This design was run with modified .lib files in place of the original ASAP7 PDK's. Gate delays, capacitances and power were changed (see the excerpt below), so these are not the results of the original ASAP7. The PDK's .lef, .gds and wire RC files are unchanged.

$ cat src/rtl/ds18b20_temp_sequencer_pkg.sv
// Shared definitions for the DS18B20 measurement sequencer.
// Contents: FSM state encoding, 1-Wire command bytes, the CRC-8 polynomial,
// per-operation bit counts and a single-bit CRC-8 update helper.
package ds18b20_temp_sequencer_pkg;

    // Sequencer states. Bus-operation states are RST1, CMD1, RST2, CMD2 and READ.
    localparam logic [3:0] ST_IDLE = 4'd0;
    localparam logic [3:0] ST_RST1 = 4'd1;
    localparam logic [3:0] ST_CHK1 = 4'd2;
    localparam logic [3:0] ST_CMD1 = 4'd3;
    localparam logic [3:0] ST_CONV = 4'd4;
    localparam logic [3:0] ST_RST2 = 4'd5;
    localparam logic [3:0] ST_CHK2 = 4'd6;
    localparam logic [3:0] ST_CMD2 = 4'd7;
    localparam logic [3:0] ST_READ = 4'd8;
    localparam logic [3:0] ST_CRC  = 4'd9;
    localparam logic [3:0] ST_DONE = 4'd10;

    // 1-Wire command bytes
    localparam logic [7:0] SKIP_ROM     = 8'hCC;
    localparam logic [7:0] CONVERT_T    = 8'h44;
    localparam logic [7:0] READ_SCRATCH = 8'hBE;

    // Dallas CRC-8, x^8+x^5+x^4+1 in reflected form
    localparam logic [7:0] CRC8_POLY = 8'h8C;

    // Bit counts handed to the RW module
    localparam logic [7:0]  CMD_BITS     = 8'd16;
    localparam logic [7:0]  READ_BITS    = 8'd72;
    localparam int unsigned SCRATCH_BITS = 72;

    // One LSB-first step of the reflected CRC-8
    function automatic logic [7:0] crc8_step(input logic [7:0] crc, input logic bit_in);
        logic fb;
        fb = crc[0] ^ bit_in;
        return fb ? ((crc >> 1) ^ CRC8_POLY) : (crc >> 1);
    endfunction

endpackage

$ cat src/rtl/ds18b20_temp_sequencer_if.sv
// Command bus between the DS18B20 sequencer and the 1-Wire RW data module.
//  RW             1=read, 0=write
//  DATA_TO_SEND   write payload, bit 0 transmitted first
//  COUNTER        number of bits for the operation
//  ENABLE         operation request
//  INIT           reset/presence request
//  DATA_RECEIVED  read payload, bit 0 = first bit read
//  ONE_WIRE_READY RW module idle when high
//  PRESENCE_OK    presence result, valid once READY returns after an init
interface ds18b20_temp_sequencer_if;
    logic        RW;
    logic [79:0] DATA_TO_SEND;
    logic [7:0]  COUNTER;
    logic        ENABLE;
    logic        INIT;
    logic [79:0] DATA_RECEIVED;
    logic        ONE_WIRE_READY;
    logic        PRESENCE_OK;

    modport master (
        output RW, DATA_TO_SEND, COUNTER, ENABLE, INIT,
        input  DATA_RECEIVED, ONE_WIRE_READY, PRESENCE_OK
    );

    modport slave (
        input  RW, DATA_TO_SEND, COUNTER, ENABLE, INIT,
        output DATA_RECEIVED, ONE_WIRE_READY, PRESENCE_OK
    );
endinterface

$ cat src/rtl/ds18b20_temp_sequencer_crc8.sv
// Serial Dallas CRC-8 (reflected, init 0), one bit per clock, LSB first.
//  clk, rst_n  clock and asynchronous active-low reset
//  clear       synchronous clear to 0 (wins over bit_valid)
//  bit_in      data bit
//  bit_valid   fold bit_in into the CRC this cycle
//  crc         running CRC; 0 after a full block with a valid trailing CRC byte
module onewire_crc8_serial
    import ds18b20_temp_sequencer_pkg::*;
(
    input  logic       clk,
    input  logic       rst_n,
    input  logic       clear,
    input  logic       bit_in,
    input  logic       bit_valid,
    output logic [7:0] crc
);
    logic [7:0] crc_q;
    logic [7:0] crc_d;

    always_comb begin
        crc_d = crc_q;
        if (clear) begin
            crc_d = 8'h00;
        end else if (bit_valid) begin
            crc_d = crc8_step(crc_q, bit_in);
        end
    end

    always_ff @(posedge clk or negedge rst_n) begin
        if (!rst_n) begin
            crc_q <= 8'h00;
        end else begin
            crc_q <= crc_d;
        end
    end

    assign crc = crc_q;
endmodule

$ cat src/rtl/ds18b20_temp_sequencer.sv
// DS18B20 measurement sequencer. One START runs reset/presence, Skip ROM + Convert T,
// conversion wait, reset/presence, Skip ROM + Read Scratchpad, a 72-bit read, then a
// serial CRC check of the scratchpad before publishing the raw temperature.
//  DS_SEQ_CLK, DS_SEQ_RST_N  clock, asynchronous active-low reset
//  START        1-cycle request, ignored while BUSY
//  BUSY         measurement in progress
//  TEMP         raw {byte1,byte0}, updated only on good CRC
//  TEMP_VALID   1-cycle pulse when TEMP updates
//  CRC_ERR      sticky scratchpad CRC failure, cleared by START
//  NO_PRESENCE  sticky missing presence pulse, cleared by START
//  bus          master side of the RW module command bus
module ds18b20_temp_sequencer
    import ds18b20_temp_sequencer_pkg::*;
#(
    parameter int unsigned CONV_WAIT_CYCLES = 3000000,
    parameter int unsigned CONV_CNT_W       = 22
) (
    input  logic                       DS_SEQ_CLK,
    input  logic                       DS_SEQ_RST_N,
    input  logic                       START,
    output logic                       BUSY,
    output logic [15:0]                TEMP,
    output logic                       TEMP_VALID,
    output logic                       CRC_ERR,
    output logic                       NO_PRESENCE,
    ds18b20_temp_sequencer_if.master   bus
);
    localparam logic [CONV_CNT_W-1:0] CONV_LAST = CONV_CNT_W'(CONV_WAIT_CYCLES - 1);
    localparam logic [6:0]            CRC_LAST  = 7'(SCRATCH_BITS - 1);

    logic [3:0]            state_q, state_d;
    logic                  en_q, en_d;       // ENABLE asserted in REQ
    logic                  wait_q, wait_d;   // op in WAIT phase
    logic [CONV_CNT_W-1:0] conv_cnt_q, conv_cnt_d;
    logic [6:0]            bit_cnt_q, bit_cnt_d;
    logic [71:0]           scratch_q, scratch_d;
    logic [15:0]           temp_q, temp_d;
    logic                  temp_valid_q, temp_valid_d;
    logic                  crc_err_q, crc_err_d;
    logic                  no_pres_q, no_pres_d;

    logic       op_state;
    logic       op_done;
    logic       crc_clear;
    logic       crc_bit_valid;
    logic [7:0] crc;

    assign op_state = (state_q == ST_RST1) || (state_q == ST_CMD1) || (state_q == ST_RST2) ||
                      (state_q == ST_CMD2) || (state_q == ST_READ);
    assign op_done  = op_state && wait_q && bus.ONE_WIRE_READY;

    always_comb begin
        state_d       = state_q;
        en_d          = en_q;
        wait_d        = wait_q;
        conv_cnt_d    = conv_cnt_q;
        bit_cnt_d     = bit_cnt_q;
        scratch_d     = scratch_q;
        temp_d        = temp_q;
        temp_valid_d  = 1'b0;
        crc_err_d     = crc_err_q;
        no_pres_d     = no_pres_q;
        crc_clear     = 1'b0;
        crc_bit_valid = 1'b0;

        // REQ/WAIT handshake: raise ENABLE only once the RW module is idle, hold it until
        // READY falls, then wait for READY to return.
        if (op_state) begin
            if (!wait_q) begin
                if (!en_q) begin
                    if (bus.ONE_WIRE_READY) en_d = 1'b1;
                end else if (!bus.ONE_WIRE_READY) begin
                    en_d   = 1'b0;
                    wait_d = 1'b1;
                end
            end else if (bus.ONE_WIRE_READY) begin
                wait_d = 1'b0;
            end
        end

        case (state_q)
            ST_IDLE: begin
                if (START) begin
                    state_d   = ST_RST1;
                    crc_err_d = 1'b0;
                    no_pres_d = 1'b0;
                    crc_clear = 1'b1;
                end
            end
            ST_RST1: if (op_done) state_d = ST_CHK1;
            ST_CHK1, ST_CHK2: begin
                if (!bus.PRESENCE_OK) begin
                    no_pres_d = 1'b1;
                    state_d   = ST_DONE;
                end else begin
                    state_d = (state_q == ST_CHK1) ? ST_CMD1 : ST_CMD2;
                end
            end
            ST_CMD1: begin
                if (op_done) begin
                    state_d    = ST_CONV;
                    conv_cnt_d = '0;
                end
            end
            ST_CONV: begin
                // Counter parks at terminal count rather than wrapping
                if (conv_cnt_q == CONV_LAST) begin
                    state_d = ST_RST2;
                end else begin
                    conv_cnt_d = conv_cnt_q + 1'b1;
                end
            end
            ST_RST2: if (op_done) state_d = ST_CHK2;
            ST_CMD2: if (op_done) state_d = ST_READ;
            ST_READ: begin
                if (op_done) begin
                    scratch_d = bus.DATA_RECEIVED[71:0];
                    bit_cnt_d = '0;
                    state_d   = ST_CRC;
                end
            end
            ST_CRC: begin
                crc_bit_valid = 1'b1;
                if (bit_cnt_q == CRC_LAST) begin
                    state_d = ST_DONE;
                end else begin
                    bit_cnt_d = bit_cnt_q + 1'b1;
                end
            end
            ST_DONE: begin
                // A presence failure skips the read, so the CRC result is meaningless there
                if (!no_pres_q) begin
                    if (crc == 8'h00) begin
                        temp_d       = scratch_q[15:0];
                        temp_valid_d = 1'b1;
                    end else begin
                        crc_err_d = 1'b1;
                    end
                end
                state_d = ST_IDLE;
            end
            default: state_d = ST_IDLE;
        endcase
    end

    always_ff @(posedge DS_SEQ_CLK or negedge DS_SEQ_RST_N) begin
        if (!DS_SEQ_RST_N) begin
            state_q      <= ST_IDLE;
            en_q         <= 1'b0;
            wait_q       <= 1'b0;
            conv_cnt_q   <= '0;
            bit_cnt_q    <= '0;
            scratch_q    <= '0;
            temp_q       <= '0;
            temp_valid_q <= 1'b0;
            crc_err_q    <= 1'b0;
            no_pres_q    <= 1'b0;
        end else begin
            state_q      <= state_d;
            en_q         <= en_d;
            wait_q       <= wait_d;
            conv_cnt_q   <= conv_cnt_d;
            bit_cnt_q    <= bit_cnt_d;
            scratch_q    <= scratch_d;
            temp_q       <= temp_d;
            temp_valid_q <= temp_valid_d;
            crc_err_q    <= crc_err_d;
            no_pres_q    <= no_pres_d;
        end
    end

    onewire_crc8_serial u_crc (
        .clk       (DS_SEQ_CLK),
        .rst_n     (DS_SEQ_RST_N),
        .clear     (crc_clear),
        .bit_in    (scratch_q[bit_cnt_q]),
        .bit_valid (crc_bit_valid),
        .crc       (crc)
    );

    // Bus outputs decode straight from registered state so reset clears them at once
    always_comb begin
        bus.RW           = (state_q == ST_READ);
        bus.ENABLE       = en_q;
        bus.INIT         = en_q && ((state_q == ST_RST1) || (state_q == ST_RST2));
        bus.COUNTER      = 8'd0;
        bus.DATA_TO_SEND = '0;
        case (state_q)
            ST_CMD1: begin
                bus.COUNTER      = CMD_BITS;
                bus.DATA_TO_SEND = {64'd0, CONVERT_T, SKIP_ROM};
            end
            ST_CMD2: begin
                bus.COUNTER      = CMD_BITS;
                bus.DATA_TO_SEND = {64'd0, READ_SCRATCH, SKIP_ROM};
            end
            ST_READ: bus.COUNTER = READ_BITS;
            default: ;
        endcase
    end

    assign BUSY        = (state_q != ST_IDLE);
    assign TEMP        = temp_q;
    assign TEMP_VALID  = temp_valid_q;
    assign CRC_ERR     = crc_err_q;
    assign NO_PRESENCE = no_pres_q;
endmodule
$ cat src/flat_wrapper.sv
// flat-port wrapper written by rule: the top's interface ports become plain ports
module ds18b20_temp_sequencer_flat import ds18b20_temp_sequencer_pkg::*;
#(
    parameter int unsigned CONV_WAIT_CYCLES = 3000000,
    parameter int unsigned CONV_CNT_W       = 22
)
  (DS_SEQ_CLK, DS_SEQ_RST_N, START, BUSY, TEMP, TEMP_VALID, CRC_ERR, NO_PRESENCE, bus_RW, bus_DATA_TO_SEND, bus_COUNTER, bus_ENABLE, bus_INIT, bus_DATA_RECEIVED, bus_ONE_WIRE_READY, bus_PRESENCE_OK);
  ds18b20_temp_sequencer_if bus_i ();
  input  logic DS_SEQ_CLK;
  input  logic DS_SEQ_RST_N;
  input  logic START;
  output logic BUSY;
  output logic [15:0] TEMP;
  output logic TEMP_VALID;
  output logic CRC_ERR;
  output logic NO_PRESENCE;
  output wire logic [$bits(bus_i.RW)-1:0] bus_RW;
  output wire logic [$bits(bus_i.DATA_TO_SEND)-1:0] bus_DATA_TO_SEND;
  output wire logic [$bits(bus_i.COUNTER)-1:0] bus_COUNTER;
  output wire logic [$bits(bus_i.ENABLE)-1:0] bus_ENABLE;
  output wire logic [$bits(bus_i.INIT)-1:0] bus_INIT;
  input wire logic [$bits(bus_i.DATA_RECEIVED)-1:0] bus_DATA_RECEIVED;
  input wire logic [$bits(bus_i.ONE_WIRE_READY)-1:0] bus_ONE_WIRE_READY;
  input wire logic [$bits(bus_i.PRESENCE_OK)-1:0] bus_PRESENCE_OK;
  assign bus_RW = bus_i.RW;
  assign bus_DATA_TO_SEND = bus_i.DATA_TO_SEND;
  assign bus_COUNTER = bus_i.COUNTER;
  assign bus_ENABLE = bus_i.ENABLE;
  assign bus_INIT = bus_i.INIT;
  assign bus_i.DATA_RECEIVED = bus_DATA_RECEIVED;
  assign bus_i.ONE_WIRE_READY = bus_ONE_WIRE_READY;
  assign bus_i.PRESENCE_OK = bus_PRESENCE_OK;
  ds18b20_temp_sequencer #(.CONV_WAIT_CYCLES(CONV_WAIT_CYCLES), .CONV_CNT_W(CONV_CNT_W)) u_core (.DS_SEQ_CLK(DS_SEQ_CLK), .DS_SEQ_RST_N(DS_SEQ_RST_N), .START(START), .BUSY(BUSY), .TEMP(TEMP), .TEMP_VALID(TEMP_VALID), .CRC_ERR(CRC_ERR), .NO_PRESENCE(NO_PRESENCE), .bus(bus_i));
endmodule
$ cat config.mk
export PLATFORM = asap7
export DESIGN_NAME = ds18b20_temp_sequencer_flat
export DESIGN_NICKNAME = d
export VERILOG_FILES = /design/src/rtl/ds18b20_temp_sequencer_pkg.sv /design/src/rtl/ds18b20_temp_sequencer_if.sv /design/src/rtl/ds18b20_temp_sequencer_crc8.sv /design/src/rtl/ds18b20_temp_sequencer.sv /design/src/flat_wrapper.sv
export SDC_FILE = /design/constraint.sdc
export NUM_CORES = 1
export LEC_CHECK = 0
export ABC_AREA = 1
export BC_NLDM_LIB_FILES = /design/modified/asap7sc7p5t_AO_RVT_FF_nldm_211120.lib /design/modified/asap7sc7p5t_INVBUF_RVT_FF_nldm_220122.lib /design/modified/asap7sc7p5t_OA_RVT_FF_nldm_211120.lib /design/modified/asap7sc7p5t_SIMPLE_RVT_FF_nldm_211120.lib /design/modified/asap7sc7p5t_SEQ_RVT_FF_nldm_220123.lib
export BUFFER_PORTS_ARGS = -buffer_cell BUFx2_ASAP7_75t_R
export CAP_MARGIN = 20
export CORE_MARGIN = 2
export CORE_UTILIZATION = 40
export CORNER = BC
export DETAILED_ROUTE_END_ITERATION = 7
export PLACE_DENSITY = 0.7
export SLEW_MARGIN = 20
export SYNTH_ARGS = -nofsm -noshare
export SYNTH_HDL_FRONTEND = slang
export SYNTH_HIERARCHICAL = 1
export SYNTH_MINIMUM_KEEP_SIZE = 0
export SYNTH_SLANG_ARGS = --single-unit
$ cat constraint.sdc
# times in ps, capacitances in fF
create_clock -name DS_SEQ_CLK -period 380 [get_ports DS_SEQ_CLK]
set_clock_uncertainty 15 [all_clocks]
set_input_delay 38 -clock DS_SEQ_CLK [delete_from_list [all_inputs] [get_ports DS_SEQ_CLK]]
set_output_delay 38 -clock DS_SEQ_CLK [all_outputs]
set_load 2 [all_outputs]
$ cat asap7_excerpts/config.mk
# Some lines of asap7/config.mk
# A value set with ?= is a default, which the design's own settings replace.
export DONT_USE_CELLS          = *x1p*_ASAP7* *xp*_ASAP7*
export DONT_USE_CELLS          += SDF* ICG*
export IO_PLACER_H             ?= M4
export IO_PLACER_V             ?= M5
export MIN_ROUTING_LAYER       ?= M2
export MIN_CLK_ROUTING_LAYER   ?= M4
export MAX_ROUTING_LAYER       ?= M7
$ cat asap7_excerpts/tech.lef
# Some lines of asap7/lef/asap7_tech_1x_201209.lef
LAYER M2
  TYPE ROUTING ;
  DIRECTION HORIZONTAL ;
  WIDTH 0.018 ;
  PITCH 0.045 0.036 ;
END M2
LAYER M3
  TYPE ROUTING ;
  DIRECTION VERTICAL ;
  PITCH 0.036 ;
  WIDTH 0.018 ;
END M3
LAYER M4
  TYPE ROUTING ;
  DIRECTION HORIZONTAL ;
  PITCH 0.048 ;
  WIDTH 0.024 ;
END M4
LAYER M5
  TYPE ROUTING ;
  DIRECTION VERTICAL ;
  PITCH 0.048 ;
  WIDTH 0.024 ;
END M5
LAYER M6
  TYPE ROUTING ;
  DIRECTION HORIZONTAL ;
  PITCH 0.064 ;
  WIDTH 0.032 ;
END M6
LAYER M7
  TYPE ROUTING ;
  DIRECTION VERTICAL ;
  PITCH 0.064 ;
  WIDTH 0.032 ;
  TYPE ROUTING ;
  DIRECTION VERTICAL ;
END M7
# Some lines of asap7/lef/asap7sc7p5t_28_R_1x_220121a.lef
SITE asap7sc7p5t
  CLASS CORE ;
  SIZE 0.054 BY 0.270 ;
END asap7sc7p5t
$ cat asap7_excerpts/setRC.tcl
# Some lines of asap7/setRC.tcl
# kohm/um and fF/um, for estimates until the routed wires are extracted.
set_layer_rc -layer M2 -resistance 4.62311E-02 -capacitance 1.84542E-01
set_layer_rc -layer M3 -resistance 3.63251E-02 -capacitance 1.53955E-01
set_layer_rc -layer M4 -resistance 2.03083E-02 -capacitance 1.89434E-01
set_layer_rc -layer M5 -resistance 1.93005E-02 -capacitance 1.71593E-01
set_layer_rc -layer M6 -resistance 1.18619E-02 -capacitance 1.76146E-01
set_layer_rc -layer M7 -resistance 1.25311E-02 -capacitance 1.47030E-01
set_wire_rc -signal -resistance 3.23151E-02 -capacitance 1.73323E-01
set_wire_rc -clock -resistance 5.13971E-02 -capacitance 1.44549E-01
$ cat asap7_excerpts/modified/cells.lib
/* modified .lib: these are not the original PDK's values */
/* Excerpt of the modified library that the flow read. It holds, for a selection of cell families,
   the type with the most instances after synthesis of the first run. It also covers part of the
   worst setup path after synthesis of the first run. Delay tables are given for some arcs of that
   path, cut to the rows and columns near its slews and loads. Further tables are examples, with
   their first few index points only. Units and nominal conditions, the same in each file, are given
   once. Other cells, attributes and tables are omitted. */
/* /design/modified/asap7sc7p5t_AO_RVT_FF_nldm_211120.lib (modified) */
library (asap7sc7p5t_AO_RVT_FF_nldm_211120) {
  delay_model : table_lookup;
  capacitive_load_unit (1,ff);
  leakage_power_unit : "1pW";
  time_unit : "1ps";
  voltage_unit : "1V";
  input_threshold_pct_fall : 50;
  input_threshold_pct_rise : 50;
  nom_voltage : 0.77;
  output_threshold_pct_fall : 50;
  output_threshold_pct_rise : 50;
  slew_lower_threshold_pct_fall : 10;
  slew_lower_threshold_pct_rise : 10;
  slew_upper_threshold_pct_fall : 90;
  slew_upper_threshold_pct_rise : 90;
  lu_table_template (delay_template_7x7_x1) {
    variable_1 : input_net_transition;
    variable_2 : total_output_net_capacitance;
  }
  power_lut_template (power_template_7x7_x1) {
    variable_1 : input_transition_time;
    variable_2 : total_output_net_capacitance;
  }
  cell (AO21x1_ASAP7_75t_R) {
    area : 0.08748;
    leakage_power () {
      value : 122.202;
    }
    pin (Y) {
      direction : output;
      function : "(A1 * A2) + (B)";
      internal_power () {
        related_pin : "B";
        when : "(!A1 * !A2)";
        rise_power (power_template_7x7_x1) {
          index_1 ("5, 10, 20");
          index_2 ("0.72, 1.44");
          values ( \
            "0.113352, 0.118685", \
            "0.10791, 0.112298", \
            "0.104723, 0.1087" \
          );
        }
      }
    }
    pin (A1) {
      direction : input;
      capacitance : 0.626208;
    }
    pin (A2) {
      direction : input;
      capacitance : 0.640515;
    }
    pin (B) {
      direction : input;
      capacitance : 0.640808;
    }
  }
  cell (AOI21x1_ASAP7_75t_R) {
    area : 0.11664;
    pin (Y) {
      direction : output;
      function : "(!A1 * !B) + (!A2 * !B)";
      timing () {
        related_pin : "A1";
        timing_sense : negative_unate;
        timing_type : combinational;
        cell_fall (delay_template_7x7_x1) {
          index_1 ("20, 40");
          index_2 ("0.72, 1.44");
          values ( \
            "10.6509, 12.9617", \
            "13.317, 16.3562" \
          );
        }
      }
    }
    pin (A1) {
      direction : input;
      capacitance : 1.25219;
    }
    pin (A2) {
      direction : input;
      capacitance : 1.10067;
    }
    pin (B) {
      direction : input;
      capacitance : 1.25404;
    }
  }
}
/* /design/modified/asap7sc7p5t_INVBUF_RVT_FF_nldm_220122.lib (modified) */
library (asap7sc7p5t_INVBUF_RVT_FF_nldm_211120) {
  lu_table_template (delay_template_7x7_x1) {
    variable_1 : input_net_transition;
    variable_2 : total_output_net_capacitance;
  }
  cell (BUFx2_ASAP7_75t_R) {
    area : 0.0729;
    leakage_power () {
      value : 109.593;
    }
    pin (Y) {
      direction : output;
      function : "A";
    }
    pin (A) {
      direction : input;
      capacitance : 0.577042;
    }
  }
  cell (BUFx3_ASAP7_75t_R) {
    area : 0.08748;
    pin (Y) {
      direction : output;
      function : "A";
      timing () {
        related_pin : "A";
        timing_sense : positive_unate;
        timing_type : combinational;
        cell_fall (delay_template_7x7_x1) {
          index_1 ("20, 40, 80");
          index_2 ("2.88, 5.76, 11.52, 23.04");
          values ( \
            "37.517, 43.0279, 52.7971, 71.2347", \
            "47.0828, 52.8381, 62.7995, 81.3246", \
            "60.491, 66.5738, 76.7689, 95.4366" \
          );
        }
      }
    }
    pin (A) {
      direction : input;
      capacitance : 0.693513;
    }
  }
  cell (INVx1_ASAP7_75t_R) {
    area : 0.04374;
    leakage_power () {
      value : 49.2505;
    }
    pin (Y) {
      direction : output;
      function : "!A";
      timing () {
        related_pin : "A";
        timing_sense : negative_unate;
        timing_type : combinational;
        cell_rise (delay_template_7x7_x1) {
          index_1 ("5, 10, 20");
          index_2 ("1.44, 2.88");
          values ( \
            "7.9582, 12.2512", \
            "9.8251, 14.0988", \
            "12.9412, 18.0032" \
          );
        }
      }
    }
    pin (A) {
      direction : input;
      capacitance : 0.64953;
    }
  }
}
/* /design/modified/asap7sc7p5t_OA_RVT_FF_nldm_211120.lib (modified) */
library (asap7sc7p5t_OA_RVT_FF_nldm_211120) {
  lu_table_template (delay_template_7x7_x1) {
    variable_1 : input_net_transition;
    variable_2 : total_output_net_capacitance;
  }
  cell (OAI21x1_ASAP7_75t_R) {
    area : 0.11664;
    leakage_power () {
      value : 228.937;
    }
    pin (Y) {
      direction : output;
      function : "(!A1 * !A2) + (!B)";
      timing () {
        related_pin : "A2";
        timing_sense : negative_unate;
        timing_type : combinational;
        cell_fall (delay_template_7x7_x1) {
          index_1 ("10, 20, 40");
          index_2 ("0.72, 1.44");
          values ( \
            "8.44787, 10.3475", \
            "10.0387, 12.185", \
            "12.2021, 14.8535" \
          );
        }
      }
    }
    pin (A1) {
      direction : input;
      capacitance : 0.929407;
    }
    pin (A2) {
      direction : input;
      capacitance : 0.80919;
    }
    pin (B) {
      direction : input;
      capacitance : 1.03417;
    }
  }
}
/* /design/modified/asap7sc7p5t_SIMPLE_RVT_FF_nldm_211120.lib (modified) */
library (asap7sc7p5t_SIMPLE_RVT_FF_nldm_250407) {
  lu_table_template (delay_template_7x7) {
    variable_1 : input_net_transition;
    variable_2 : total_output_net_capacitance;
  }
  power_lut_template (power_template_7x7) {
    variable_1 : input_transition_time;
    variable_2 : total_output_net_capacitance;
  }
  cell (AND2x2_ASAP7_75t_R) {
    area : 0.08748;
    cell_leakage_power : 149.879;
    leakage_power () {
      value : 149.879;
    }
    pin (Y) {
      direction : output;
      function : "(A * B)";
      timing () {
        related_pin : "A";
        timing_sense : positive_unate;
        timing_type : combinational;
        cell_rise (delay_template_7x7) {
          index_1 ("5, 10, 20");
          index_2 ("1.44, 2.88, 5.76");
          values ( \
            "21.8431, 25.5833, 32.0351", \
            "23.3011, 27.0377, 33.481", \
            "25.9031, 29.6595, 36.1219" \
          );
        }
      }
    }
    pin (A) {
      direction : input;
      capacitance : 0.582493;
    }
    pin (B) {
      direction : input;
      capacitance : 0.594321;
    }
  }
  cell (NAND2x1_ASAP7_75t_R) {
    area : 0.08748;
    cell_leakage_power : 132.901;
    leakage_power () {
      value : 132.901;
    }
    pin (Y) {
      direction : output;
      function : "(!A) + (!B)";
      timing () {
        related_pin : "B";
        timing_sense : negative_unate;
        timing_type : combinational;
        cell_rise (delay_template_7x7) {
          index_1 ("5, 10, 20, 40");
          index_2 ("0.72, 1.44");
          values ( \
            "6.54109, 8.72769", \
            "8.19406, 10.4122", \
            "10.5485, 13.482", \
            "13.9962, 17.8395" \
          );
        }
      }
      internal_power () {
        related_pin : "B";
        rise_power (power_template_7x7) {
          index_1 ("5, 10, 20");
          index_2 ("0.72, 1.44, 2.88");
          values ( \
            "0.251222, 0.274667, 0.296119", \
            "0.22913, 0.24947, 0.27313", \
            "0.221319, 0.233488, 0.249813" \
          );
        }
      }
    }
    pin (A) {
      direction : input;
      capacitance : 0.917133;
    }
    pin (B) {
      direction : input;
      capacitance : 0.918467;
    }
  }
  cell (NOR2x1_ASAP7_75t_R) {
    area : 0.08748;
    cell_leakage_power : 110.095;
    leakage_power () {
      value : 110.095;
    }
    pin (Y) {
      direction : output;
      function : "(!A * !B)";
      timing () {
        related_pin : "A";
        timing_sense : negative_unate;
        timing_type : combinational;
        cell_rise (delay_template_7x7) {
          index_1 ("5, 10");
          index_2 ("0.72, 1.44");
          values ( \
            "12.7678, 16.3226", \
            "15.0612, 18.7295" \
          );
        }
      }
    }
    pin (A) {
      direction : input;
      capacitance : 0.871552;
    }
    pin (B) {
      direction : input;
      capacitance : 0.883352;
    }
  }
  cell (OR4x1_ASAP7_75t_R) {
    area : 0.10206;
    cell_leakage_power : 151.604;
    leakage_power () {
      value : 151.604;
    }
    pin (Y) {
      direction : output;
      function : "(A) + (B) + (C) + (D)";
      timing () {
        related_pin : "A";
        timing_sense : positive_unate;
        timing_type : combinational;
        cell_rise (delay_template_7x7) {
          index_1 ("5, 10");
          index_2 ("0.72, 1.44, 2.88");
          values ( \
            "14.4995, 17.4933, 23.1078", \
            "16.5712, 19.5686, 25.1996" \
          );
        }
      }
    }
    pin (A) {
      direction : input;
      capacitance : 0.584668;
    }
    pin (B) {
      direction : input;
      capacitance : 0.546144;
    }
    pin (C) {
      direction : input;
      capacitance : 0.544977;
    }
    pin (D) {
      direction : input;
      capacitance : 0.561094;
    }
  }
  cell (TIEHIx1_ASAP7_75t_R) {
    area : 0.04374;
    cell_leakage_power : 1.27997;
    leakage_power () {
      value : 1.27997;
    }
    pin (H) {
      direction : output;
      function : "1";
    }
  }
  cell (XOR2x2_ASAP7_75t_R) {
    area : 0.16038;
    cell_leakage_power : 403.763;
    leakage_power () {
      value : 403.763;
    }
    pin (Y) {
      direction : output;
      function : "(A * !B) + (!A * B)";
      timing () {
        related_pin : "A";
        timing_sense : non_unate;
        timing_type : combinational;
        cell_rise (delay_template_7x7) {
          index_1 ("5, 10, 20");
          index_2 ("1.44, 2.88");
          values ( \
            "42.0129, 46.7149", \
            "44.6816, 49.3911", \
            "49.3229, 54.0363" \
          );
        }
      }
    }
    pin (A) {
      direction : input;
      capacitance : 1.06553;
    }
    pin (B) {
      direction : input;
      capacitance : 1.15746;
    }
  }
}
/* /design/modified/asap7sc7p5t_SEQ_RVT_FF_nldm_220123.lib (modified) */
library (asap7sc7p5t_SEQ_RVT_FF_nldm_220123) {
  lu_table_template (delay_template_7x7) {
    variable_1 : input_net_transition;
    variable_2 : total_output_net_capacitance;
  }
  power_lut_template (passive_power_template_7x1) {
    variable_1 : input_transition_time;
  }
  cell (DFFASRHQNx1_ASAP7_75t_R) {
    area : 0.37908;
    leakage_power () {
      value : 490.024;
    }
    pin (QN) {
      direction : output;
      function : "IQN";
      timing () {
        related_pin : "CLK";
        timing_sense : non_unate;
        timing_type : rising_edge;
        cell_fall (delay_template_7x7) {
          index_1 ("5, 10");
          index_2 ("1.44, 2.88");
          values ( \
            "54.1905, 62.6538", \
            "56.2504, 64.7146" \
          );
        }
      }
    }
    pin (CLK) {
      direction : input;
      capacitance : 0.382396;
      internal_power () {
        when : "(!D * !RESETN * !SETN * !QN)";
        rise_power (passive_power_template_7x1) {
          index_1 ("5, 10");
          values ( \
            "0.42147, 0.415372" \
          );
        }
      }
    }
    pin (D) {
      direction : input;
      capacitance : 0.473806;
    }
    pin (RESETN) {
      direction : input;
      capacitance : 0.610211;
    }
    pin (SETN) {
      direction : input;
      capacitance : 0.88499;
    }
    ff (IQN,IQNN) {
      clear : "!SETN";
      clocked_on : "CLK";
      next_state : "!D";
      preset : "!RESETN";
    }
  }
}
# results with the modified .lib
# The excerpt's cells in the synthesized netlist of the first run
# synth_cells_by_type
cell	count	total_area_um2
NAND2x1	179	15.659
INVx1	172	7.523
DFFASRHQNx1	134	50.797
BUFx2	101	7.363
AO21x1	98	8.573
AND2x2	77	6.736
OAI21x1	62	7.232
AOI21x1	52	6.065
NOR2x1	32	2.799
BUFx3	9	0.787
XOR2x2	7	1.123
OR4x1	6	0.612
TIEHIx1	2	0.087
types not in the excerpt (22)	104	13.618
all cells	1035	128.975

# Cell delays on the worst setup path before layout of the first run
# OpenSTA, ideal clock, no wires.
# synth_path_start
kind	reg2reg
launch_clock_arrival_ps	0.0
# synth_path_arcs
cell	arc	edges	input_transition_ps	load_cap_fF	arc_delay_ps
DFFASRHQNx1	CLK->QN	rise->fall	0.0	2.79	60.1
BUFx3	A->Y	fall->fall	35.3	8.50	55.3
BUFx3	A->Y	fall->fall	36.3	8.89	56.4
NAND2x1	A->Y	fall->rise	37.5	1.24	19.0
AOI21x1	A1->Y	rise->fall	20.6	0.92	11.4
OAI21x1	A1->Y	fall->rise	19.2	1.24	15.7
AOI21x1	A1->Y	rise->fall	21.3	0.92	11.5
OAI21x1	A1->Y	fall->rise	17.4	1.10	14.6
AOI21x1	A2->Y	rise->fall	18.8	0.81	9.2
OAI21x1	A2->Y	fall->rise	15.4	0.92	12.4
NAND2x1	B->Y	rise->fall	15.5	2.46	12.1
INVx1	A->Y	fall->rise	16.4	2.80	16.4
NAND2x1	B->Y	rise->fall	22.6	2.50	13.9
AOI21x1	A1->Y	fall->rise	20.2	0.81	10.9
OAI21x1	A2->Y	rise->fall	17.3	0.92	10.2
NAND2x1	B->Y	fall->rise	14.0	0.47	8.3
# synth_path_end
arrival_time_ps	337.3
required_ps	344.8
setup_slack_ps	7.5

# results with the modified .lib
==> summary.md, run 1 <==
| Metric | Value |
|---|---|
| Outcome | `finished with violations` |
| Failing checks | `negative setup slack` |
| Die Wd | `22.0 um` |
| Highest routed layer | `M5` |
| Post-synthesis xor/xnor area fraction | `0.870%` |
| Final Hold Viols | `0` |
| CTS Buf Count | `17` |
| Std cell rows | `65` |
| Placer Congestion | `0.570` |
| Type of the tightest min-delay check | `in2reg` |
| FMAX | `2.56 GHz` |
| Worst Tran Pin Value | `142 ps` |
| Final antenna-violating net count | `0` |
| Yosys Warn Count | `34` |
| Syn Inst Count | `1,035` |
| Reg clk slew, reported paths | `25 ps` |
| Clk sinks | `134` |
| Final wirelength | `3240 um` |
| Commonest non-fill, non-tap cells in the layout | `400 x BUFx2, 176 x NAND2x1, 168 x INVx1, 134 x DFFASRHQNx1, 134 x TIEHIx1` |
| Yosys top cell by area | `DFFASRHQNx1` |
| Post-route clock period utilization | `103%` |
| RSZ-0062 raised after global routing | `yes` |
| Worst Reg-to-Reg Cells | `11` |
| Crit-path max cell delay | `65 ps` |
| WHS | `9.67 ps` |
| CTS tree | `done` |
| Main combinational cell family by area after synthesis | `simple AND/OR/NAND/NOR gates` |
| Initial Util | `41.1%` |
| Worst skew pair latency | `138 ps` |
| DR vias | `10,300` |
| Top Ports | `196` |
| Max IR drop VDD | `0.00675 V` |
| Hold path depth | `7` |
| First-pass GRT wire length | `5050 um` |
| CTS root buf | `BUFx4` |
| CP max stage cell | `DFFASRHQNx1` |
| GRT Residual Overflow | `0` |
| Final number of setup-violating endpoints | `12` |
| Reg-to-reg critical path endpoint | `u_core/bit_cnt_q[5]` |
| M2 Wirelength | `1140 um` |
| Compound-Gate Fraction of Synth Area | `18.9%` |
| GRT Util Overall | `7.97%` |
| Final min period | `391 ps` |
| Die H | `22.0 um` |
| Power Density | `21,700 nW/um^2` |
| Max_cap viols | `0` |
| Area of the multi-input gates | `59.5 um^2` |
| Count of pins over their slew limit | `0` |
| Min-Delay Startpoint | `bus_ONE_WIRE_READY` |
| DR DRC count | `0` |
| Worst-path maximum fanout | `6` |
| Final cell count without fillers | `1,734` |
| Required @ worst endpoint | `327 ps` |
| Vias in the first global route | `9,882` |
| Synthesized cell area | `129 um^2` |
| Clock tree buffer depth | `2` |
| Static Leak | `162 nW` |
| Worst setup margin | `-10.8 ps` |
| Synth top area share | `39.4%` |
| Post-synthesis adder-cell area fraction | `0%` |
| M4 WL | `307 um` |
| Die Area | `482 um^2` |
| CP startpoint kind | `register` |
| Simple-Gate Fraction of Synth Area | `26.1%` |
| Synthesized flop and latch total | `134` |
| Share of cells above drive strength 1 | `38.7%` |
| Largest net degree at the start of global routing | `57` |
| Syn_area_per_cell | `0.125 um^2` |
| Starting DRT DRC Count | `276` |
| Crit path buffers/inverters | `4` |
| Critical Path Most Common Cell | `BUFx3` |
| Crit path DAT | `338 ps` |
| CP endpoint kind | `output pin` |
| Total placed cells including tap cells | `1,379` |
| H-tree lvl count | `4` |
| Final net count | `1,676` |
| Commonest non-fill, non-tap cell in the layout | `BUFx2` |
| Ranking of synthesized cells by area | `DFFASRHQNx1 39%, NAND2x1 12%, AO21x1 6.6%` |
| Synth unique cells | `35` |
| ANT cells | `0` |
| Area Growth Syn to Fin | `34.9%` |
| Worst rel slew slack | `55.6%` |
| Fill cells | `1,506` |
| Setup CP Type | `reg2out` |
| R2R Path Start | `u_core/state_q[3]` |
| Register area | `50.8 um^2` |
| Total core area | `314 um^2` |
| CP cell instances | `BUFx3, INVx5, OR3x1, INVx2, BUFx3` |
| Port Buf Inserts | `113` |
| Wire length on M3 | `1670 um` |
| WL/cell | `1.87 um` |
| DR vias/cell | `5.95` |
| Dpl hpwl | `2160 um` |
| Hold EP | `u_core/bus.ENABLE` |
| Pre-Repair DR Iteration Count | `4` |
| Setup slack, reg-to-reg | `13 ps` |
| Seq/Total Area, Yosys | `39.4%` |
| Critical path's top delay family | `buffers and inverters` |
## repair_timing
| action | in CTS | in global routing |
|---|---|---|
| setup buffers | 11 | 2 |
| cloned | 0 | 3 |
| pin swaps | 2 | 2 |
| endpoints found under the setup margin | 17 | 27 |
| hold buffers | 285 | 20 |
| resized for setup | 35 | 19 |
| endpoints found under the hold margin | 166 | 20 |
## power breakdown
| part | internal, mW | switching, mW | leakage (nW) |
|---|---|---|---|
| Sequential | 0.974 | 0.127 | 37.4 |
| Combinational | 0.916 | 0.874 | 116 |
| Clock | 0.674 | 0.217 | 8.29 |
## worst max-delay path by stage
stage | from | to | slack (ps) | cells past startpoint
CTS | u_core/state_q[3] | bus_DATA_TO_SEND[6] | -14 | 5
finish | u_core/state_q[3] | bus_DATA_TO_SEND[3] | -11 | 5
detailed placement | u_core/bit_cnt_q[0] | u_core/state_q[1] | 9 | 9
global placement | u_core/bit_cnt_q[0] | u_core/state_q[2] | 13 | 9
floorplan | u_core/bit_cnt_q[0] | u_core/u_crc/crc[2] | 8 | 15
global route | u_core/state_q[3] | bus_DATA_TO_SEND[3] | -22 | 5
## stage by stage
| stage | setup slack (ps) | TNS (ps) | power (mW) | cell area [um^2] | util [%] |
|---|---|---|---|---|---|
| 2_1_floorplan | 7.54 | 0 | 2.40 | 138 | - |
| 3_3_place_gp | 12.7 | 0 | 2.57 | 141 | 45.1 |
| 3_5_place_dp | 9.41 | 0 | 2.58 | 141 | 45.1 |
| 4_1_cts | -13.6 | -124 | 3.71 | 171 | 54.5 |
| 5_1_grt | -21.6 | -260 | 3.90 | 174 | 55.4 |
| 6_report | -10.8 | -86.9 | 3.78 | 174 | 55.4 |
## cell families (layout without fill, tap and decap cells)
kind of cell	count (synthesis)	in the layout
compound gates	232	232
xor+xnor	7	7
buf+inv	306	670
flops	134	134
other cells	3	208
simple gates	353	353
## sequential cells by signal, summed over array words and instances (netlist names)
name                flops
u_core/u_crc/crc        8
u_core/bit_cnt_q        7
u_core/bus.ENABLE       1
u_core/TEMP            16
u_core/TEMP_VALID       1
u_core/scratch_q       72
u_core/CRC_ERR          1
u_core/conv_cnt_q      22
u_core/NO_PRESENCE      1
u_core/state_q          4
u_core/wait_q           1
## routing by layer
metal / track usage [%] / vias up
M2: 17.0 / 5549
M3: 16.8 / 634
M4: 2.64 / 123
M1: - / 4018
M5: 2.19 / 0
M7: 0 / -
M6: 0 / 0
## area by class of cell
cell class	count	area share [%]
multi-input cells	592	34.2
flip-flops and latches	134	29.2
repair buffers	453	20.4
tie cells	208	5.23
inverters	185	4.90
clock buffers	25	3.53
well taps	130	2.18
clock inverters	7	0.352
## worst min-delay path, cell delays in order
cell and delay, ps:
BUFx2 22, BUFx2 28, BUFx2 31, NAND2x1 11, BUFx2 27, INVx1 6, AO22x1 16
## cell usage after synthesis
cell type	n
AO21x2	1
OR2x2	1
BUFx6f	5
AO21x1	98
NOR2x2	7
INVx1	172
AO22x1	1
AOI22x1	1
TIELOx1	1
OR3x1	2
XOR2x2	7
AO221x1	3
INVx4	2
AND4x1	5
AO22x2	4
AND3x4	1
OA21x2	7
INVx3	2
DFFASRHQNx1	134
NAND2x2	8
TIEHIx1	2
INVx2	8
INVx5	1
AOI21x1	52
OR4x1	6
BUFx3	9
NAND2x1	179
AND2x2	77
BUFx2	101
OAI22x1	3
NAND3x1	22
OAI21x1	62
AND3x1	13
NOR2x1	32
BUFx12f	6
No activity file was read; power rests on OpenSTA's default activity.
==> run 2, diff against run 1 <==
--- a/config.mk
+++ b/config.mk
@@ -7,7 +7,7 @@
 export LEC_CHECK = 0
 export ABC_AREA = 1
 export BC_NLDM_LIB_FILES = /design/modified/asap7sc7p5t_AO_RVT_FF_nldm_211120.lib /design/modified/asap7sc7p5t_INVBUF_RVT_FF_nldm_220122.lib /design/modified/asap7sc7p5t_OA_RVT_FF_nldm_211120.lib /design/modified/asap7sc7p5t_SIMPLE_RVT_FF_nldm_211120.lib /design/modified/asap7sc7p5t_SEQ_RVT_FF_nldm_220123.lib
-export BUFFER_PORTS_ARGS = -buffer_cell BUFx2_ASAP7_75t_R
+export BUFFER_PORTS_ARGS = -buffer_cell BUFx4_ASAP7_75t_R
 export CAP_MARGIN = 20
 export CORE_MARGIN = 2
 export CORE_UTILIZATION = 40
# results with the modified .lib
==> run 2 against run 1 <==
Net effect: the run still ends with negative setup slack unresolved; highest routed layer unchanged; critical endpoint is now bus_DATA_TO_SEND[2]; hold slack got worse by 5.7 ps; cell count fell by 0.40%; global-route usage fell by 0.13 points; register-to-register slack got worse by 9 ps; via count fell by 0.64%; cell area rose by 0.59%; largest power group unchanged.
==> summary.md, run 2 (synthesized netlist as in run 1, its figures left out) <==
| Metric | Value |
|---|---|
| Reg-to-reg critical path endpoint | `u_core/scratch_q[5]` |
| CP endpoint kind | `output pin` |
| Type of the tightest min-delay check | `in2reg` |
| Setup CP Type | `reg2out` |
| Final antenna-violating net count | `0 (unchanged)` |
| CTS root buf | `BUFx4` |
| Worst rel slew slack | `55.2% (-0.46 points)` |
| Final wirelength | `3190 um (-1.7%)` |
| GRT Util Overall | `7.84% (-0.13 points)` |
| Die H | `22.0 um (unchanged)` |
| Register with the most flip-flops | `u_core/scratch_q` |
| Worst-path maximum fanout | `6 (unchanged)` |
| DR vias/cell | `5.94 (-0.24%)` |
| Worst Tran Pin Value | `143 ps (+1.47 ps)` |
| Die Wd | `22.0 um (unchanged)` |
| First-pass GRT wire length | `4960 um (-1.7%)` |
| Worst setup margin | `-16.2 ps (-5.44 ps)` |
| Hold path depth | `5 (-2)` |
| Worst skew pair latency | `138 ps (about the same)` |
| M2 Wirelength | `1130 um (-0.79%)` |
| Post-route clock period utilization | `104% (+1.4 points)` |
| H-tree lvl count | `4 (unchanged)` |
| Setup slack, reg-to-reg | `3 ps (-9 ps)` |
| Static Leak | `164 nW (+1.2%)` |
| Hold EP | `u_core/scratch_q[70]` |
| CP startpoint kind | `register` |
| Final net count | `1,669 (-0.42%)` |
| Crit path DAT | `343 ps (+5 ps)` |
| Total placed cells including tap cells | `1,380 (+0.073%)` |
| FMAX | `2.52 GHz (-1.4%)` |
| Required @ worst endpoint | `327 ps (about the same)` |
| Clk sinks | `134 (unchanged)` |
| Final cell count without fillers | `1,727 (-0.40%)` |
| R2R Path Start | `u_core/state_q[3]` |
| RSZ-0062 raised after global routing | `yes` |
| Total core area | `314 um^2 (unchanged)` |
| Commonest non-fill, non-tap cells in the layout | `297 x BUFx2, 176 x NAND2x1, 167 x INVx1, 134 x DFFASRHQNx1, 134 x TIEHIx1` |
| Clock tree buffer depth | `2 (unchanged)` |
| GRT Residual Overflow | `0 (unchanged)` |
| Wire length on M3 | `1660 um (-0.54%)` |
| Final min period | `396 ps (+5.44 ps)` |
| WL/cell | `1.84 um (-1.3%)` |
| Critical path's top delay family | `buffers and inverters` |
| Outcome | `finished with violations` |
| Starting DRT DRC Count | `203 (-26%)` |
| M4 WL | `276 um (-10%)` |
| Max IR drop VDD | `0.00679 V (+0.56%)` |
| Crit-path max cell delay | `70 ps (+5 ps)` |
| Std cell rows | `65 (unchanged)` |
| CP max stage cell | `DFFASRHQNx1` |
| Reg clk slew, reported paths | `24 ps (about the same)` |
| Min-Delay Startpoint | `bus_DATA_RECEIVED[70]` |
| Placer Congestion | `0.579 (+1.5%)` |
| Pwr Total | `3.72 mW (-1.7%)` |
| Port Buf Inserts | `113 (unchanged)` |
| CTS Buf Count | `17 (unchanged)` |
| Vias in the first global route | `9,806 (-0.77%)` |
| Cell Area, Placed | `145 um^2 (+2.3%)` |
| CTS tree | `done` |
| Dpl hpwl | `2180 um (+0.75%)` |
| CP cell instances | `BUFx6f, INVx5, OR3x1, INVx2, BUFx4f` |
| Post-Layout Inst Area | `175 um^2 (+0.59%)` |
| Pre-Repair DR Iteration Count | `4 (unchanged)` |
| Number of flip-flops in the largest register | `72 (unchanged)` |
| Crit path buffers/inverters | `4 (unchanged)` |
| Failing checks | `negative setup slack` |
| Final number of setup-violating endpoints | `16 (+4)` |
| Max_cap viols | `0 (unchanged)` |
| Area Growth Syn to Fin | `35.6%` |
| ANT cells | `0 (unchanged)` |
| Worst Reg-to-Reg Cells | `11 (unchanged)` |
| DR DRC count | `0 (unchanged)` |
| DR vias | `10,300 (-0.64%)` |
| Largest net degree at the start of global routing | `58 (+1.8%)` |
| Commonest non-fill, non-tap cell in the layout | `BUFx2` |
| Top Ports | `196 (unchanged)` |
| Setup Total Neg Slack | `-178 ps (-91.2 ps)` |
| Final Hold Viols | `0 (unchanged)` |
| Power Density | `21,300 nW/um^2 (-2.3%)` |
| Count of pins over their slew limit | `0 (unchanged)` |
| Share of cells above drive strength 1 | `38.4% (-0.21 points)` |
| Initial Util | `41.1% (unchanged)` |
| Die Area | `482 um^2 (unchanged)` |
run 2: changes by cell type in the layout (fill, tap and decap cells not counted), sizes merged:
cell and change:
BUF -6, INV -1
run 2: layer usage:
metal | global-route usage (%) | up-vias | part of all wire [%]
M7 | 0 | - | 0
M6 | 0 | 0 | 0
M5 | 2.19 | 0 | 3.7
M4 | 2.47 | 126 | 8.7
M3 | 16.9 | 574 | 52
M2 | 16.4 | 5554 | 36
M1 | - | 4004 | -
run 2: worst register-to-register path: cells and delay by family, from the launching register on:
family | cells | stage delay (ps)
buffers and inverters | 6 | 175
and+or+nand+nor | 4 | 90
DFF | 1 | 71
AOI/OAI and AO/OA | 1 | 19
run 2: final cells by class:
| class | instances | area (um^2) |
|---|---|---|
| Fill cell | 1528 | 139 |
| Multi-Input combinational cell | 592 | 59.5 |
| Sequential cell | 134 | 50.8 |
| Timing Repair Buffer | 446 | 38.1 |
| Tie cell | 208 | 9.10 |
| Inverter | 185 | 8.53 |
| Clock buffer | 26 | 4.65 |
| Tap cell | 130 | 3.79 |
| Clock inverter | 6 | 0.452 |
run 2: through the flow:
step	utilization (%)	worst slack, ps	hold slack, ps
after floorplan	-	7.54	0.349
after global placement	46.2	14.0	32.3
after detailed placement	46.2	10.8	32.9
after CTS	55.0	-23.6	-2.47
after global routing	55.8	-28.4	0.246
final	55.8	-16.2	3.95
run 2: worst max-delay path by stage:
stage / start / to / slack, ps / depth (start not counted)
after floorplan: u_core/bit_cnt_q[0] / u_core/u_crc/crc[2] / 8 / 15
after global placement: u_core/bit_cnt_q[0] / u_core/state_q[2] / 14 / 9
after detailed placement: u_core/bit_cnt_q[0] / u_core/state_q[1] / 11 / 9
after CTS: u_core/state_q[3] / bus_DATA_TO_SEND[12] / -24 / 5
after global routing: u_core/state_q[3] / bus_DATA_TO_SEND[7] / -28 / 5
final: u_core/state_q[3] / bus_DATA_TO_SEND[2] / -16 / 5
run 2: power by group:
| part | switching, mW | internal [mW] | total (mW) |
|---|---|---|---|
| Combinational | 0.890 | 1.04 | 1.93 |
| Sequential | 0.132 | 0.974 | 1.11 |
| Clock | 0.195 | 0.486 | 0.681 |
| Total | 1.22 | 2.50 | 3.72 |
run 2: timing repair:
item,CTS,global route
pin swaps,3,1
hold endpoints to repair,151,12
hold buffers,285,12
setup buffers,10,3
gates cloned,0,3
resized for setup,33,23
setup endpoints to repair,17,52
==> run 3, diff against run 2 <==
--- a/config.mk
+++ b/config.mk
@@ -6,14 +6,17 @@
 export NUM_CORES = 1
 export LEC_CHECK = 0
 export ABC_AREA = 1
+export ABC_CLOCK_PERIOD_IN_PS = 380
 export BC_NLDM_LIB_FILES = /design/modified/asap7sc7p5t_AO_RVT_FF_nldm_211120.lib /design/modified/asap7sc7p5t_INVBUF_RVT_FF_nldm_220122.lib /design/modified/asap7sc7p5t_OA_RVT_FF_nldm_211120.lib /design/modified/asap7sc7p5t_SIMPLE_RVT_FF_nldm_211120.lib /design/modified/asap7sc7p5t_SEQ_RVT_FF_nldm_220123.lib
 export BUFFER_PORTS_ARGS = -buffer_cell BUFx4_ASAP7_75t_R
 export CAP_MARGIN = 20
+export CELL_PAD_IN_SITES_DETAIL_PLACEMENT = 1
+export CELL_PAD_IN_SITES_GLOBAL_PLACEMENT = 2
 export CORE_MARGIN = 2
-export CORE_UTILIZATION = 40
+export CORE_UTILIZATION = 33
 export CORNER = BC
 export DETAILED_ROUTE_END_ITERATION = 7
-export PLACE_DENSITY = 0.7
+export PLACE_DENSITY = 0.85
 export SLEW_MARGIN = 20
 export SYNTH_ARGS = -nofsm -noshare
 export SYNTH_HDL_FRONTEND = slang
# results with the modified .lib
==> run 3 against run 2 <==
Net effect: combinational power barely moved; sequential cell count did not move; hold slack improved by 2.5 ps; first-iteration DRC count fell by 12%; the run still ends with negative setup slack unresolved; total power rose by 0.61%; critical path type unchanged; cell count rose by 1.2%; via count rose by 0.36%; utilization fell by 9.8 points; non-clock buffer count rose by 8.
==> summary.md, run 3 (synthesized netlist as in run 1, its figures left out) <==
| Metric | Value |
|---|---|
| Outcome | `finished with violations` |
| Failing checks | `negative setup slack` |
| Critical path's top delay family | `flip-flops` |
| Dpl hpwl | `2340 um (+7.5%)` |
| Starting DRT DRC Count | `179 (-12%)` |
| GRT Util Overall | `7.40% (-0.44 points)` |
| DR vias | `10,300 (+0.36%)` |
| Pre-Repair DR Iteration Count | `4 (unchanged)` |
| Final number of setup-violating endpoints | `30 (+14)` |
| Crit-path max cell delay | `87 ps (+17 ps)` |
| Worst skew pair latency | `139 ps (about the same)` |
| Final net count | `1,677 (+0.48%)` |
| Commonest non-fill, non-tap cells in the layout | `305 x BUFx2, 178 x NAND2x1, 165 x INVx1, 134 x DFFASRHQNx1, 134 x TIEHIx1` |
| Placer Congestion | `0.554 (-4.3%)` |
| CP startpoint kind | `register` |
| RSZ-0062 raised after global routing | `yes` |
| Vias in the first global route | `10,200 (+3.8%)` |
| Final wirelength | `3500 um (+9.7%)` |
| Type of the tightest min-delay check | `in2reg` |
| DR vias/cell | `5.89 (-0.85%)` |
| CTS tree | `done` |
| Count of pins over their slew limit | `0 (unchanged)` |
| FMAX | `2.54 GHz (+0.56%)` |
| WL/cell | `2.00 um (+8.4%)` |
| CP max stage cell | `DFFASRHQNx1` |
| CP cell instances | `BUFx3, AND3x1, BUFx6f` |
| Final Hold Viols | `0 (unchanged)` |
| Initial Util | `33.7% (-7.5 points)` |
| Pwr Total | `3.74 mW (+0.61%)` |
| Share of cells above drive strength 1 | `38.7% (+0.27 points)` |
| Die Area | `565 um^2 (+17%)` |
| Total core area | `383 um^2 (+22%)` |
| Register with the most flip-flops | `u_core/scratch_q` |
| ANT cells | `0 (unchanged)` |
| Number of flip-flops in the largest register | `72 (unchanged)` |
| Clk sinks | `134 (unchanged)` |
| Post-route clock period utilization | `104% (-0.58 points)` |
| Worst-path maximum fanout | `5 (-1)` |
| Std cell rows | `72 (+11%)` |
| Area Growth Syn to Fin | `36.6%` |
| H-tree lvl count | `4 (unchanged)` |
| Commonest non-fill, non-tap cell in the layout | `BUFx2` |
| Top Ports | `196 (unchanged)` |
| Required @ worst endpoint | `327 ps (about the same)` |
| Final min period | `394 ps (-2.19 ps)` |
| Fill cells | `2,675 (+75%)` |
| CTS root buf | `BUFx4` |
| CTS Buf Count | `17 (unchanged)` |
| Max_cap viols | `0 (unchanged)` |
| Crit path buffers/inverters | `2 (-2)` |
| First-pass GRT wire length | `5380 um (+8.4%)` |
| Largest net degree at the start of global routing | `51 (-12%)` |
| Die Wd | `23.8 um (+8.3%)` |
| Max IR drop VDD | `0.00557 V (-18%)` |
| Static Leak | `165 nW (+0.85%)` |
| Worst Tran Pin Value | `214 ps (+71.0 ps)` |
| Reg clk slew, reported paths | `23 ps (about the same)` |
| Power Density | `21,200 nW/um^2 (-0.11%)` |
| DR DRC count | `0 (unchanged)` |
| Worst rel slew slack | `33.0% (-22 points)` |
| Clock tree buffer depth | `2 (unchanged)` |
| Die H | `23.8 um (+8.3%)` |
| Crit path DAT | `341 ps (-2 ps)` |
| Port Buf Inserts | `113 (unchanged)` |
| Worst setup margin | `-14.0 ps (+2.19 ps)` |
| GRT Residual Overflow | `0 (unchanged)` |
| Setup Total Neg Slack | `-189 ps (-10.8 ps)` |
| Layout Utilization | `46.0% (-9.8 points)` |
| Setup CP Type | `reg2out` |
| Final antenna-violating net count | `0 (unchanged)` |
| CP endpoint kind | `output pin` |
| Setup slack, reg-to-reg | `-7 ps (-11 ps)` |
==> run 3: cell count changes in the layout (fill, tap and decap cells not counted) <==
cell and delta:
BUFx5 +1, BUFx4f -8, INVx3 -5, BUFx6f +6, INVx1 -2, NAND2x1 +2, BUFx10 -2, BUFx2 +8
NAND2x2 -2, BUFx12f +3, BUFx3 +2, INVx2 +4
==> run 3: area by class of cell <==
| type | count | area [um^2] | share of cell area, % |
|---|---|---|---|
| flip-flops and latches | 134 | 50.8 | 28.8 |
| multi-input cells | 592 | 59.4 | 33.7 |
| clock inverters | 3 | 0.233 | 0.132 |
| tie cells | 208 | 9.10 | 5.16 |
| inverters | 185 | 8.53 | 4.84 |
| repair buffers | 454 | 39.2 | 22.2 |
| clock buffers | 28 | 4.75 | 2.70 |
| well taps | 144 | 4.20 | 2.38 |
==> run 3: per-stage QoR <==
| step | instance area, um^2 | instances | setup WS, ps | hold slack, ps |
|---|---|---|---|---|
| global route | 176 | 1748 | -27.7 | 1.08 |
| finish | 176 | 1748 | -14.0 | 6.50 |
| detailed placement | 145 | 1395 | -1.90 | 33.1 |
| global placement | 145 | 1395 | 3.55 | 32.5 |
| floorplan | 138 | 1240 | 7.54 | 0.349 |
| CTS | 173 | 1725 | -15.8 | -6.37 |
==> run 3: metal layers <==
layer	GRT usage [%]	vias up	wire, um
M7	0	-	0
M2	16.1	5688	1370
M4	2.41	133	267
M3	15.1	455	1680
M6	0	0	0
M5	2.44	0	172
M1	-	4019	-
==> run 3: repair_timing <==
item                                    4_1_cts  5_1_grt
pin swaps                                     6        4
cloned                                        0        5
resized for setup                            43       24
hold buffers                                288       14
endpoints found under the hold margin       155       14
setup buffers                                11        4
endpoints found under the setup margin       23       57
==> run 3: worst paths after layout <==
path	endpoint	startpoint	depth (start not counted)
max	bus_INIT	u_core/state_q[3]	3
min	u_core/scratch_q[60]	bus_DATA_RECEIVED[60]	5
max reg2reg	u_core/scratch_q[29]	u_core/state_q[2]	10
min reg2reg	u_core/TEMP[4]	u_core/scratch_q[4]	1
max in group asynchronous	u_core/scratch_q[50]	DS_SEQ_RST_N	5
min in group asynchronous	u_core/bit_cnt_q[1]	DS_SEQ_RST_N	5
==> run 3: power breakdown <==
part	internal [mW]	switching [mW]	total [mW]	leakage [nW]
sequential	0.974	0.134	1.11	37.4
clock	0.491	0.187	0.678	5.73
combinational	1.06	0.898	1.95	122
total	2.52	1.22	3.74	165
==> run 3: tightest hold or removal path, cell delays in order <==
cell and delay, ps:
BUFx2 21, BUFx4 38, BUFx2 33, AO21x1 18, BUFx2 26
